===== config.mk =====
export PLATFORM = asap7
export DESIGN_NAME = sat_clause_loader
export DESIGN_NICKNAME = d
export VERILOG_FILES = /design/src/rtl/sat_clause_loader.sv
export SDC_FILE = /design/constraint.sdc
export NUM_CORES = 1
export LEC_CHECK = 0
export BUFFER_PORTS_ARGS = -buffer_cell BUFx3_ASAP7_75t_R
export CORE_MARGIN = 1
export CORE_UTILIZATION = 67
export CORNER = WC
export DETAILED_ROUTE_END_ITERATION = 12
export PLACE_DENSITY = 0.87
export SLEW_MARGIN = 15
export SYNTH_ARGS = -nofsm -noshare
export SYNTH_HDL_FRONTEND = slang
export SYNTH_SLANG_ARGS = --single-unit

===== constraint.sdc =====
# times in ps, capacitances in fF
create_clock -name clk -period 1522 [get_ports clk]
set_clock_uncertainty 5 [all_clocks]
set_input_delay 76.1 -clock clk [delete_from_list [all_inputs] [get_ports clk]]
set_output_delay 76.1 -clock clk [all_outputs]
set_load 2 [all_outputs]

===== src/rtl/sat_clause_loader.sv =====
// Front-end for the brute-force 3-SAT solver. It buffers clauses from a valid/ready
// stream, replays them in column-major nibble order, runs the solver and latches the verdict.
module sat_clause_loader #(
  parameter int NUM_CLAUSES      = 16,
  parameter int LOG2_NUM_CLAUSES = 4,
  parameter int LIT_BITS         = 4
) (
  input  logic                  clk,
  input  logic                  reset_n,
  input  logic                  in_valid,
  output logic                  in_ready,
  input  logic [3*LIT_BITS-1:0] in_clause,
  input  logic                  in_last,
  output logic                  sat_reset,
  output logic                  sat_load,
  output logic                  sat_run,
  output logic [LIT_BITS-1:0]   sat_data,
  input  logic                  sat_done,
  input  logic                  sat_sol,
  input  logic [3:0]            sat_x,
  output logic                  busy,
  output logic                  result_valid,
  output logic                  result_sat,
  output logic [3:0]            result_x
);

  localparam int CNT_W = LOG2_NUM_CLAUSES + 1;
  localparam int PTR_W = LOG2_NUM_CLAUSES + 2;
  localparam int CL_W  = 3 * LIT_BITS;

  typedef enum logic [2:0] {IDLE, COLLECT, STREAM, RUN, DONE} state_t;

  state_t                        state;
  logic [CL_W-1:0]               clause_buf [NUM_CLAUSES];
  logic [CNT_W-1:0]              count;
  logic [PTR_W-1:0]              ptr;
  logic                          hold;

  logic                          accept;
  logic                          last_slot;
  logic [LOG2_NUM_CLAUSES-1:0]   wr_addr;
  logic [PTR_W-1:0]              ptr_next;
  logic [1:0]                    col_next;
  logic [LOG2_NUM_CLAUSES-1:0]   row_next;
  logic [CL_W-1:0]               src_clause;
  logic [LIT_BITS-1:0]           next_nibble;

  assign accept    = in_valid && in_ready;
  assign last_slot = (count == CNT_W'(NUM_CLAUSES - 1));
  assign wr_addr   = (state == DONE) ? '0 : count[LOG2_NUM_CLAUSES-1:0];

  // NOTE: the clause buffer has no reset; rows at or above count are never read,
  // so stale contents are harmless and the array maps onto plain RAM.
  always_ff @(posedge clk) begin
    if (accept) clause_buf[wr_addr] <= in_clause;
  end

  // sat_data is registered, so the lookup is done one slot ahead of ptr.
  always_comb begin
    ptr_next    = ptr + 1'b1;
    col_next    = ptr_next[PTR_W-1 -: 2];
    row_next    = ptr_next[LOG2_NUM_CLAUSES-1:0];
    src_clause  = ({1'b0, row_next} < count) ? clause_buf[row_next] : clause_buf[0];
    next_nibble = '0;
    case (col_next)
      2'd1:    next_nibble = src_clause[LIT_BITS-1:0];
      2'd2:    next_nibble = src_clause[2*LIT_BITS-1:LIT_BITS];
      2'd3:    next_nibble = src_clause[3*LIT_BITS-1:2*LIT_BITS];
      default: next_nibble = '0;
    endcase
  end

  always_ff @(posedge clk or negedge reset_n) begin
    if (!reset_n) begin
      state        <= IDLE;
      count        <= '0;
      ptr          <= '0;
      hold         <= 1'b0;
      in_ready     <= 1'b1;
      sat_reset    <= 1'b1;
      sat_load     <= 1'b0;
      sat_run      <= 1'b0;
      sat_data     <= '0;
      busy         <= 1'b0;
      result_valid <= 1'b0;
      result_sat   <= 1'b0;
      result_x     <= '0;
    end else begin
      unique case (state)
        IDLE, COLLECT: begin
          if (accept) begin
            count <= count + 1'b1;
            if (in_last || last_slot) begin
              state     <= STREAM;
              ptr       <= '0;
              hold      <= 1'b0;
              in_ready  <= 1'b0;
              busy      <= 1'b1;
              sat_reset <= 1'b0;
              sat_load  <= 1'b1;
              sat_data  <= '0;
            end else begin
              state <= COLLECT;
            end
          end
        end

        STREAM: begin
          if (hold) begin
            // Leaving DONE straight into STREAM: one solver reset cycle precedes slot 0.
            hold      <= 1'b0;
            sat_reset <= 1'b0;
            sat_load  <= 1'b1;
            sat_data  <= '0;
          end else if (ptr == '1) begin
            state    <= RUN;
            sat_load <= 1'b0;
            sat_run  <= 1'b1;
            sat_data <= '0;
          end else begin
            ptr      <= ptr_next;
            sat_data <= next_nibble;
          end
        end

        RUN: begin
          if (sat_done) begin
            state        <= DONE;
            result_sat   <= sat_sol;
            result_x     <= sat_x;
            result_valid <= 1'b1;
            sat_run      <= 1'b0;
            busy         <= 1'b0;
            in_ready     <= 1'b1;
          end
        end

        DONE: begin
          if (accept) begin
            result_valid <= 1'b0;
            sat_reset    <= 1'b1;
            count        <= CNT_W'(1);
            if (in_last) begin
              state    <= STREAM;
              ptr      <= '0;
              hold     <= 1'b1;
              in_ready <= 1'b0;
              busy     <= 1'b1;
            end else begin
              state <= COLLECT;
            end
          end
        end

        default: state <= IDLE;
      endcase
    end
  end

endmodule


==> flow_summary.ini, run 1 <==
[cells_and_area]
final_cell_mix = AO21x1 (253), DFFHQNx1 (192), NOR2x1 (190)
nNetsFinal = 1207
antennaDiodeCount = 0
area_growth_pct = 6.35
final_common_cell = AO21x1
final_core_util_pct = 72.6
drive_gt1_share_pct = 26.3

[worst_setup_path]
r2r-start = ptr[0]
path_class = flop to flop
crit_path_start_kind = flop
endpoint = sat_data[1]
critPathArrivalTime_ps = 949
r2r_end = sat_data[1]
setup.worst_path.start = ptr[0]
r2r_setup_slack_ps = 680
required_ps = 1629
path_max_fanout = 27
cp-end-kind = flop
reg2reg_depth = 9

[synth]
avgSynthCellArea_um2 = 0.133
synth_cell_type_count = 39
synth_cells = 1148
ys.flop_type = DFFHQNx1
syn_area_um2 = 153
synth.top_cell.area_share_pct = 36.7
async_flop_share_pct = 13.5
netlist.top_cell.by_area = DFFHQNx1
ys_warn_count = 1
ys_top_cells_by_area = DFFHQNx1 (37%), AO21x1 (14%), NOR2x1 (11%)
ys_seq_area_share_pct = 44.1
synth-seq-cells = 222

[grt]
overflow = 0
grt_usage_pct = 13.6
m2_usage_pct = 34.5
grt_use_m4_pct = 2.93
grt_max_degree = 71
grtUsagem3_pct = 27.0
grt_pass1_wl_mm = 5.02
grt_pass1_vias = 9326
grt_busiest_layer = M2

[floorplanning]
rows = 55
start_util_pct = 68.2
die_x_um = 17.1
die_h_um = 17.1
dieArea_um2 = 292
io_pins = 37
core_um2 = 224

[timing]
fin_crit_sh_pct = 55.3
fin_ws_ps = 680
slew_headroom_pct = 13.8
fin_tns_setup_ps = 0
whs_ps = 9.60
rsz0062_at_grt = no
finalCriticalPeriod_ps = 842
final-hold-violation-count = 0
finalMaxSlewViolations = 0
finalSetupViolCount = 0
fmax_ghz = 1.19
tightestPinTransition_ps = 276

[pwr]
power_w = 0.000711
leakage_nw = 1780
power_density_nw_per_um2 = 4380
ir_drop_uv = 1640

[flow_run]
drv_cap = 0

[cts]
cts_inserted_buffers = 26
clk_latency_ps = 146
cts_max_level = 1
cts_resized = 0
cts_root_buf = BUFx4
cts_tree = done
clock-sinks = 222
clockBufferDepth = 3
clkTransAtPathRegs_ps = 24

[placed_design]
gp_congestion = 0.589
hpwlAfterDp_mm = 2.11
port_buffers = 36
dp_slack_ps = 707

[routing]
first_pass_iters = 4
totalWireLength_mm = 3.27
ant_nets = 0
route.detailed.drc = 0
drt-vias-per-instance = 8.16
vias = 10710
post_drt_wl_per_cell_um = 2.49
drtIter0Drc = 304

[run_status]
status = completed

[min_path]
min_path_type = input pin to flop
==> layout make-up <==
class                           instances  area (um^2)
Tie cell                               30         1.31
Tap cell                              110         3.21
Clock buffer                           45         6.37
Sequential cell                       222         67.4
Fill cell                            1116         61.4
Multi-Input combinational cell        787         75.8
Timing Repair Buffer                   76         6.34
Inverter                               42         1.92
Clock inverter                          1       0.0437
==> worst max-delay path, stage by stage, from the launching register on <==
cell,delay (ps)
DFFASRHQNx1,152
BUFx2,133
NOR3x2,120
XNOR2x1,122
AO32x1,72
AO21x1,30
AND2x2,55
OR3x1,34
AND4x1,45
AO221x1,32
==> worst min-delay path by stage <==
stage | to | start | depth (start not counted) | slack [ps]
6_report | clause_buf[6][7] | in_clause[7] | 3 | 10
3_3_place_gp | result_valid | result_valid | 1 | 78
3_5_place_dp | result_valid | result_valid | 1 | 78
5_1_grt | clause_buf[6][1] | in_clause[1] | 3 | 0.2
2_1_floorplan | in_ready | reset_n | 0 | 28
4_1_cts | clause_buf[5][3] | in_clause[3] | 3 | 5
==> through the flow <==
stage / cell area, um^2 / cells
2_1_floorplan: 154 / 1177
3_3_place_gp: 153 / 1233
3_5_place_dp: 153 / 1233
4_1_cts: 162 / 1308
5_1_grt: 162 / 1313
6_report: 162 / 1313
==> synth_stat cells, types with 4 or more instances <==
master	count
OR2x2	14
DFFASRHQNx1	30
OA222x2	18
OR3x1	29
AO32x1	8
BUFx3	13
AO22x1	4
AND3x1	25
DFFHQNx1	192
INVx1	39
AOI21x1	10
AND2x2	60
AO222x2	4
BUFx2	77
OAI22x1	7
AND4x1	5
NAND2x1	38
OAI21x1	14
OA22x2	15
AO21x1	253
OA21x2	45
OA211x2	32
NOR2x1	190
==> cell families after synthesis <==
logic type | synth area share [%]
buffers and inverters | 6.20
XOR/XNOR | 0.334
flip-flops | 44.1
AO/OA/AOI/OAI | 27.7
other | 0.0286
AND/OR/NAND/NOR | 21.6
==> timing repair <==
item / CTS / global route
hold buffers: 29 / 1
endpoints found under the hold margin: 232 / 1
endpoints found under the setup margin: 0 / 0
setup buffers: 0 / 0
==> state kept, by name (all words and copies together) (netlist names) <==
name,flops
busy,1
clause_buf,192
count,5
hold,1
in_ready,1
ptr,6
result_sat,1
result_valid,1
result_x,4
sat_data,4
sat_load,1
sat_reset,1
sat_run,1
state,3
==> power breakdown <==
| group | switching, W | internal [W] |
|---|---|---|
| Clock | 0.0000462 | 0.0000602 |
| Sequential | 0.0000550 | 0.000251 |
| Combinational | 0.000128 | 0.000169 |
| Total | 0.000229 | 0.000480 |
==> routing by layer <==
| metal | up-vias | wire length [um] |
|---|---|---|
| M6 | 0 | 0 |
| M5 | 0 | 74 |
| M4 | 74 | 455 |
| M3 | 844 | 1560 |
| M2 | 5787 | 1180 |
| M7 | - | 0 |
| M1 | 4005 | - |
No activity file was read; power rests on OpenSTA's default activity.
==> inputs of run 2 (changes only) <==
Settings changed: CORE_UTILIZATION 67 to 56, PLACE_DENSITY 0.87 to 0.78.
Clock period 1522 ps to 730 ps, I/O delays scaled along.
==> run 2 against run 1 <==
- die area is 17% higher
- clock power up 140%
- fmax is 31% higher
- core utilization decreased by 9.5 points
- first-iteration DRC count up 3.9%
- non-clock buffer count rose by 57
- sequential cell count unchanged
- hold slack got worse by 2.3 ps
- sequential power up 110%
==> flow_summary.ini, run 2 (synthesis gave the netlist of run 1 again) <==
[run_status]
status = completed

[timing]
fin_tns_setup_ps = 0
slew_headroom_pct = 32.0
finalSetupViolCount = 0
finalMaxSlewViolations = 0
fin_ws_ps = 87.3
rsz0062_at_grt = no
finalCriticalPeriod_ps = 643
tightestPinTransition_ps = 218
fmax_ghz = 1.56
final-hold-violation-count = 0
fin_crit_sh_pct = 88.0

[worst_setup_path]
r2r_setup_slack_ps = 87
endpoint = sat_data[3]
r2r_end = sat_data[3]
critPathMostFrequentCell = AO21x1
crit_buf_inv = 2
path_max_fanout = 36
path_cells = BUFx6f > BUFx5 > OR2x2 > OAI21x1 > AO222x2 > OA211x2 > AO21x1 > AO21x1 > OR3x1 > AO32x1
path_class = flop to flop
critPathArrivalTime_ps = 778
cp_top_family = compound AO/OA/AOI/OAI gates
reg2reg_depth = 10
cp.depth = 10
worst_path_max_delay_cell = DFFASRHQNx1
setup.worst_path.start = ptr[1]
cp-end-kind = flop
required_ps = 865
cpPeakStageDelay_ps = 131
crit_path_start_kind = flop
r2r-start = ptr[1]

[grt]
grt_max_degree = 45
grt_pass1_wl_mm = 5.20
grt_pass1_vias = 9538
grt_usage_pct = 11.8
overflow = 0

[placed_design]
dp_slack_ps = 96.4
postPlaceCellArea_um2 = 155
gp_congestion = 0.632
port_buffers = 36
hpwlAfterDp_mm = 2.20

[pwr]
clkPwrFrac_pct = 16.5
internal-power_w = 0.00104
swShare_pct = 31.9
power_frac_seq_pct = 41.5
ir_drop_uv = 3930
pwr-share-comb_pct = 42.0
p_sw_w = 0.000487
power_w = 0.00153
leakage_nw = 1870
power_density_nw_per_um2 = 9060

[cells_and_area]
fill_cells = 1290
drive_gt1_share_pct = 29.9
final_common_cell = AO21x1
final_core_util_pct = 63.1
antennaDiodeCount = 0
largestRegisters = clause_buf x192, ptr x6, count x5
largest_register_ffs = 192
area_growth_pct = 10.3
final_cell_mix = AO21x1 (253), DFFHQNx1 (192), NOR2x1 (190)
regMostFlops = clause_buf
fin_area_um2 = 168
nNetsFinal = 1266

[routing]
vias = 10910
drtIter0Drc = 316
post_drt_wl_per_cell_um = 2.46
wl_m2_mm = 1.27
first_pass_iters = 4
drt-vias-per-instance = 7.87
wl_m4_um = 418
ant_nets = 0
wl_m3_mm = 1.63
route.detailed.drc = 0
totalWireLength_mm = 3.42

[cts]
clk_latency_ps = 150
post-cts-setup-buffer-count = 0
cts_tree = done
clock-sinks = 222
clockBufferDepth = 3
clkTransAtPathRegs_ps = 24
cts_max_level = 1
cts_inserted_buffers = 28
cts_root_buf = BUFx4

[floorplanning]
rows = 60
die_h_um = 18.5
dieArea_um2 = 343
start_util_pct = 57.2
io_pins = 37
core_um2 = 267
die_x_um = 18.5

[min_path]
min_path_type = input pin to flop

[flow_run]
drv_cap = 0
-- run 2: cell count changes in the layout (fill, tap and decap cells not counted), sizes merged --
cell / before / now
CKINVDC: 0 / 1
INV: 43 / 46
BUF: 121 / 180
-- run 2: stage by stage --
stage                     hold slack [ps]  std cells
after floorplan                     -11.3       1177
after global placement               60.5       1260
after detailed placement             61.3       1262
after CTS                           0.431       1381
after global routing                0.906       1386
final                                7.33       1386
-- run 2: final cells by class --
type                       instances  area (um^2)  share of cell area (%)
multi-input combinational        787         75.8                    45.0
sequential                       222         67.4                    40.0
timing repair buffer             133         10.6                    6.29
clock buffer                      47         7.25                    4.30
tap                              120         3.50                    2.08
inverter                          42         1.92                    1.14
tie                               30         1.31                   0.779
clock inverter                     5        0.612                   0.364
-- run 2: how the worst min path moves through the flow --
stage                      start                 to  slack [ps]  depth (start not counted)
finish              in_clause[0]  clause_buf[11][0]           7                          4
global route        in_clause[0]  clause_buf[11][0]         0.9                          4
CTS                 in_clause[1]   clause_buf[5][1]         0.4                          4
detailed placement       reset_n        result_x[2]          61                          1
global placement         reset_n        result_x[2]          61                          1
floorplan                reset_n           in_ready         -11                          0
-- run 2: what timing repair did --
| action | CTS | global route |
|---|---|---|
| endpoints found under the setup margin | 0 | 0 |
| hold buffers | 67 | 5 |
| gates resized for setup | 0 | 0 |
| endpoints found under the hold margin | 238 | 29 |
-- run 2: power groups by stage --
| stage | Sequential, W | Combinational (W) | Clock [W] |
|---|---|---|---|
| final | 0.000634 | 0.000640 | 0.000252 |
| after global routing | 0.000641 | 0.000667 | 0.000263 |
| after CTS | 0.000632 | 0.000634 | 0.000253 |
| after detailed placement | 0.000641 | 0.000618 | 0 |
| after global placement | 0.000641 | 0.000610 | 0 |
| after floorplan | 0.000619 | 0.000567 | 0 |
-- run 2: metal layers --
metal	track usage, %	share of wire, %
M7	0	0
M6	0	0
M5	2.42	2.9
M4	2.09	12
M3	23.5	48
M2	29.5	37
-- run 2: tightest hold or removal path, cell delays in order --
cell and delay [ps]:
BUFx2 23, BUFx3 24, BUFx2 53, AO21x1 44
==> inputs of run 3 (changes only) <==
Settings changed: CORE_UTILIZATION 56 to 67, HOLD_SLACK_MARGIN set to 12.0, PLACE_DENSITY 0.78 to 0.87.
Clock period 730 ps to 770 ps, I/O delays scaled along.
==> run 3 against run 2 <==
- cell count is 0.51% lower
- setup slack better by 18 ps
- wire length is 1.7% lower
- via count is 2.0% higher
- sequential share of layout area is 0.32 points higher
- highest routed layer is now M7
==> flow_summary.ini, run 3 (synthesis gave the netlist of run 1 again) <==
[run_status]
status = completed

[routing]
first_pass_iters = 4
drt-vias-per-instance = 8.07
vias = 11132
totalWireLength_mm = 3.36
post_drt_wl_per_cell_um = 2.44
ant_nets = 0
drtIter0Drc = 294
route.detailed.drc = 0

[floorplanning]
start_util_pct = 68.2
dieArea_um2 = 292
rows = 55
io_pins = 37
die_x_um = 17.1
die_h_um = 17.1
core_um2 = 224

[grt]
grt_max_degree = 45
grt_pass1_vias = 9759
overflow = 0
grt_pass1_wl_mm = 5.16
grt_usage_pct = 13.9

[pwr]
power_density_nw_per_um2 = 8510
leakage_nw = 1840
ir_drop_uv = 3430

[worst_setup_path]
worst_path_max_delay_cell = NAND2x1
critPathArrivalTime_ps = 796
r2r-start = ptr[0]
critPathMostFrequentCell = OA21x2
crit_buf_inv = 2
cp_top_family = simple AND/OR/NAND/NOR gates
cpPeakStageDelay_ps = 146
required_ps = 901
path_cells = BUFx3 > NAND2x1 > BUFx2 > OA21x2 > OA21x2 > OR3x1 > AO21x1 > NAND3x1 > AO222x2
crit_path_start_kind = flop
cp-end-kind = flop
r2r_end = sat_data[0]
reg2reg_depth = 9
r2r_setup_slack_ps = 105
path_max_fanout = 29
path_class = flop to flop

[timing]
fin_tns_setup_ps = 0
whs_ps = 16.7
finalCriticalPeriod_ps = 665
tightestPinTransition_ps = 265
fin_ws_ps = 105
rsz0062_at_grt = no
slew_headroom_pct = 17.0
final-hold-violation-count = 0
finalMaxSlewViolations = 0
finalSetupViolCount = 0
fin_crit_sh_pct = 86.4
fmax_ghz = 1.50

[placed_design]
gp_congestion = 0.609
hpwlAfterDp_mm = 2.12
port_buffers = 36
dp_slack_ps = 124

[min_path]
min_path_type = input pin to flop
hp-start = in_clause[2]
hold_depth = 4
min_to = clause_buf[0][2]

[cells_and_area]
area_growth_pct = 9.38
regMostFlops = clause_buf
nNetsFinal = 1275
antennaDiodeCount = 0
fill_cells = 1064
final_cell_mix = AO21x1 (253), DFFHQNx1 (192), NOR2x1 (190)
largest_register_ffs = 192
final_common_cell = AO21x1
drive_gt1_share_pct = 30.2
largestRegisters = clause_buf x192, ptr x6, count x5

[cts]
cts_tree = done
cts_inserted_buffers = 27
cts_max_level = 1
clkTransAtPathRegs_ps = 26
clk_latency_ps = 146
clockBufferDepth = 3
cts_resized = 0
clock-sinks = 222
cts_root_buf = BUFx4

[flow_run]
drv_cap = 0
-- run 3: changes by cell type in the layout (fill, tap and decap cells not counted), moves of 2 or more --
cell | previous run | this run
BUFx10 | 4 | 1
BUFx6f | 2 | 0
BUFx4f | 7 | 9
BUFx2 | 95 | 108
BUFx5 | 3 | 0
-- run 3: power breakdown --
| group | internal (W) | switching, W |
|---|---|---|
| Clock | 0.000114 | 0.0000929 |
| Sequential | 0.000497 | 0.000105 |
| Combinational | 0.000347 | 0.000263 |
| Total | 0.000958 | 0.000461 |
-- run 3: tightest hold or removal path, cell delays in order --
cell,delay (ps)
BUFx2,23
BUFx3,26
BUFx2,56
AO21x1,44
-- run 3: worst max-delay path by stage --
stage             endpoint    from  depth (start not counted)
3_3_place_gp   sat_data[0]  ptr[0]                          9
4_1_cts        sat_data[0]  ptr[0]                          9
6_report       sat_data[0]  ptr[0]                          9
2_1_floorplan  sat_data[0]  ptr[0]                          9
5_1_grt        sat_data[0]  ptr[0]                          9
3_5_place_dp   sat_data[1]  ptr[0]                          8
-- run 3: per-stage QoR --
stage / cell area [um^2] / std cells / utilization, % / power, W
after floorplan: 154 / 1177 / - / 0.00112
after global placement: 155 / 1250 / 69.1 / 0.00118
after detailed placement: 155 / 1250 / 69.1 / 0.00119
after CTS: 167 / 1374 / 74.4 / 0.00141
after global routing: 167 / 1379 / 74.6 / 0.00146
final: 167 / 1379 / 74.6 / 0.00142
-- run 3: layout make-up --
| type | count | area, um^2 | share of cell area [%] |
|---|---|---|---|
| clock buffers | 43 | 6.14 | 3.68 |
| clock inverters | 2 | 0.146 | 0.0873 |
| inverters | 42 | 1.92 | 1.15 |
| multi-input cells | 787 | 75.8 | 45.4 |
| flip-flops and latches | 222 | 67.4 | 40.3 |
| well taps | 110 | 3.21 | 1.92 |
| tie cells | 30 | 1.31 | 0.786 |
| repair buffers | 143 | 11.1 | 6.64 |
-- run 3: layer usage --
layer / wire length, um / GRT usage [%] / vias up
M1: - / - / 4135
M2: 1120 / 33.6 / 5928
M3: 1650 / 28.9 / 966
M4: 503 / 3.12 / 95
M5: 76 / 2.06 / 6
M6: 6 / 0 / 2
M7: 1 / 0 / -
-- run 3: timing repair --
item / in CTS / in global routing
setup buffers: 0 / 0
endpoints found under the hold margin: 240 / 27
hold buffers: 79 / 3
setup endpoints to repair: 0 / 0
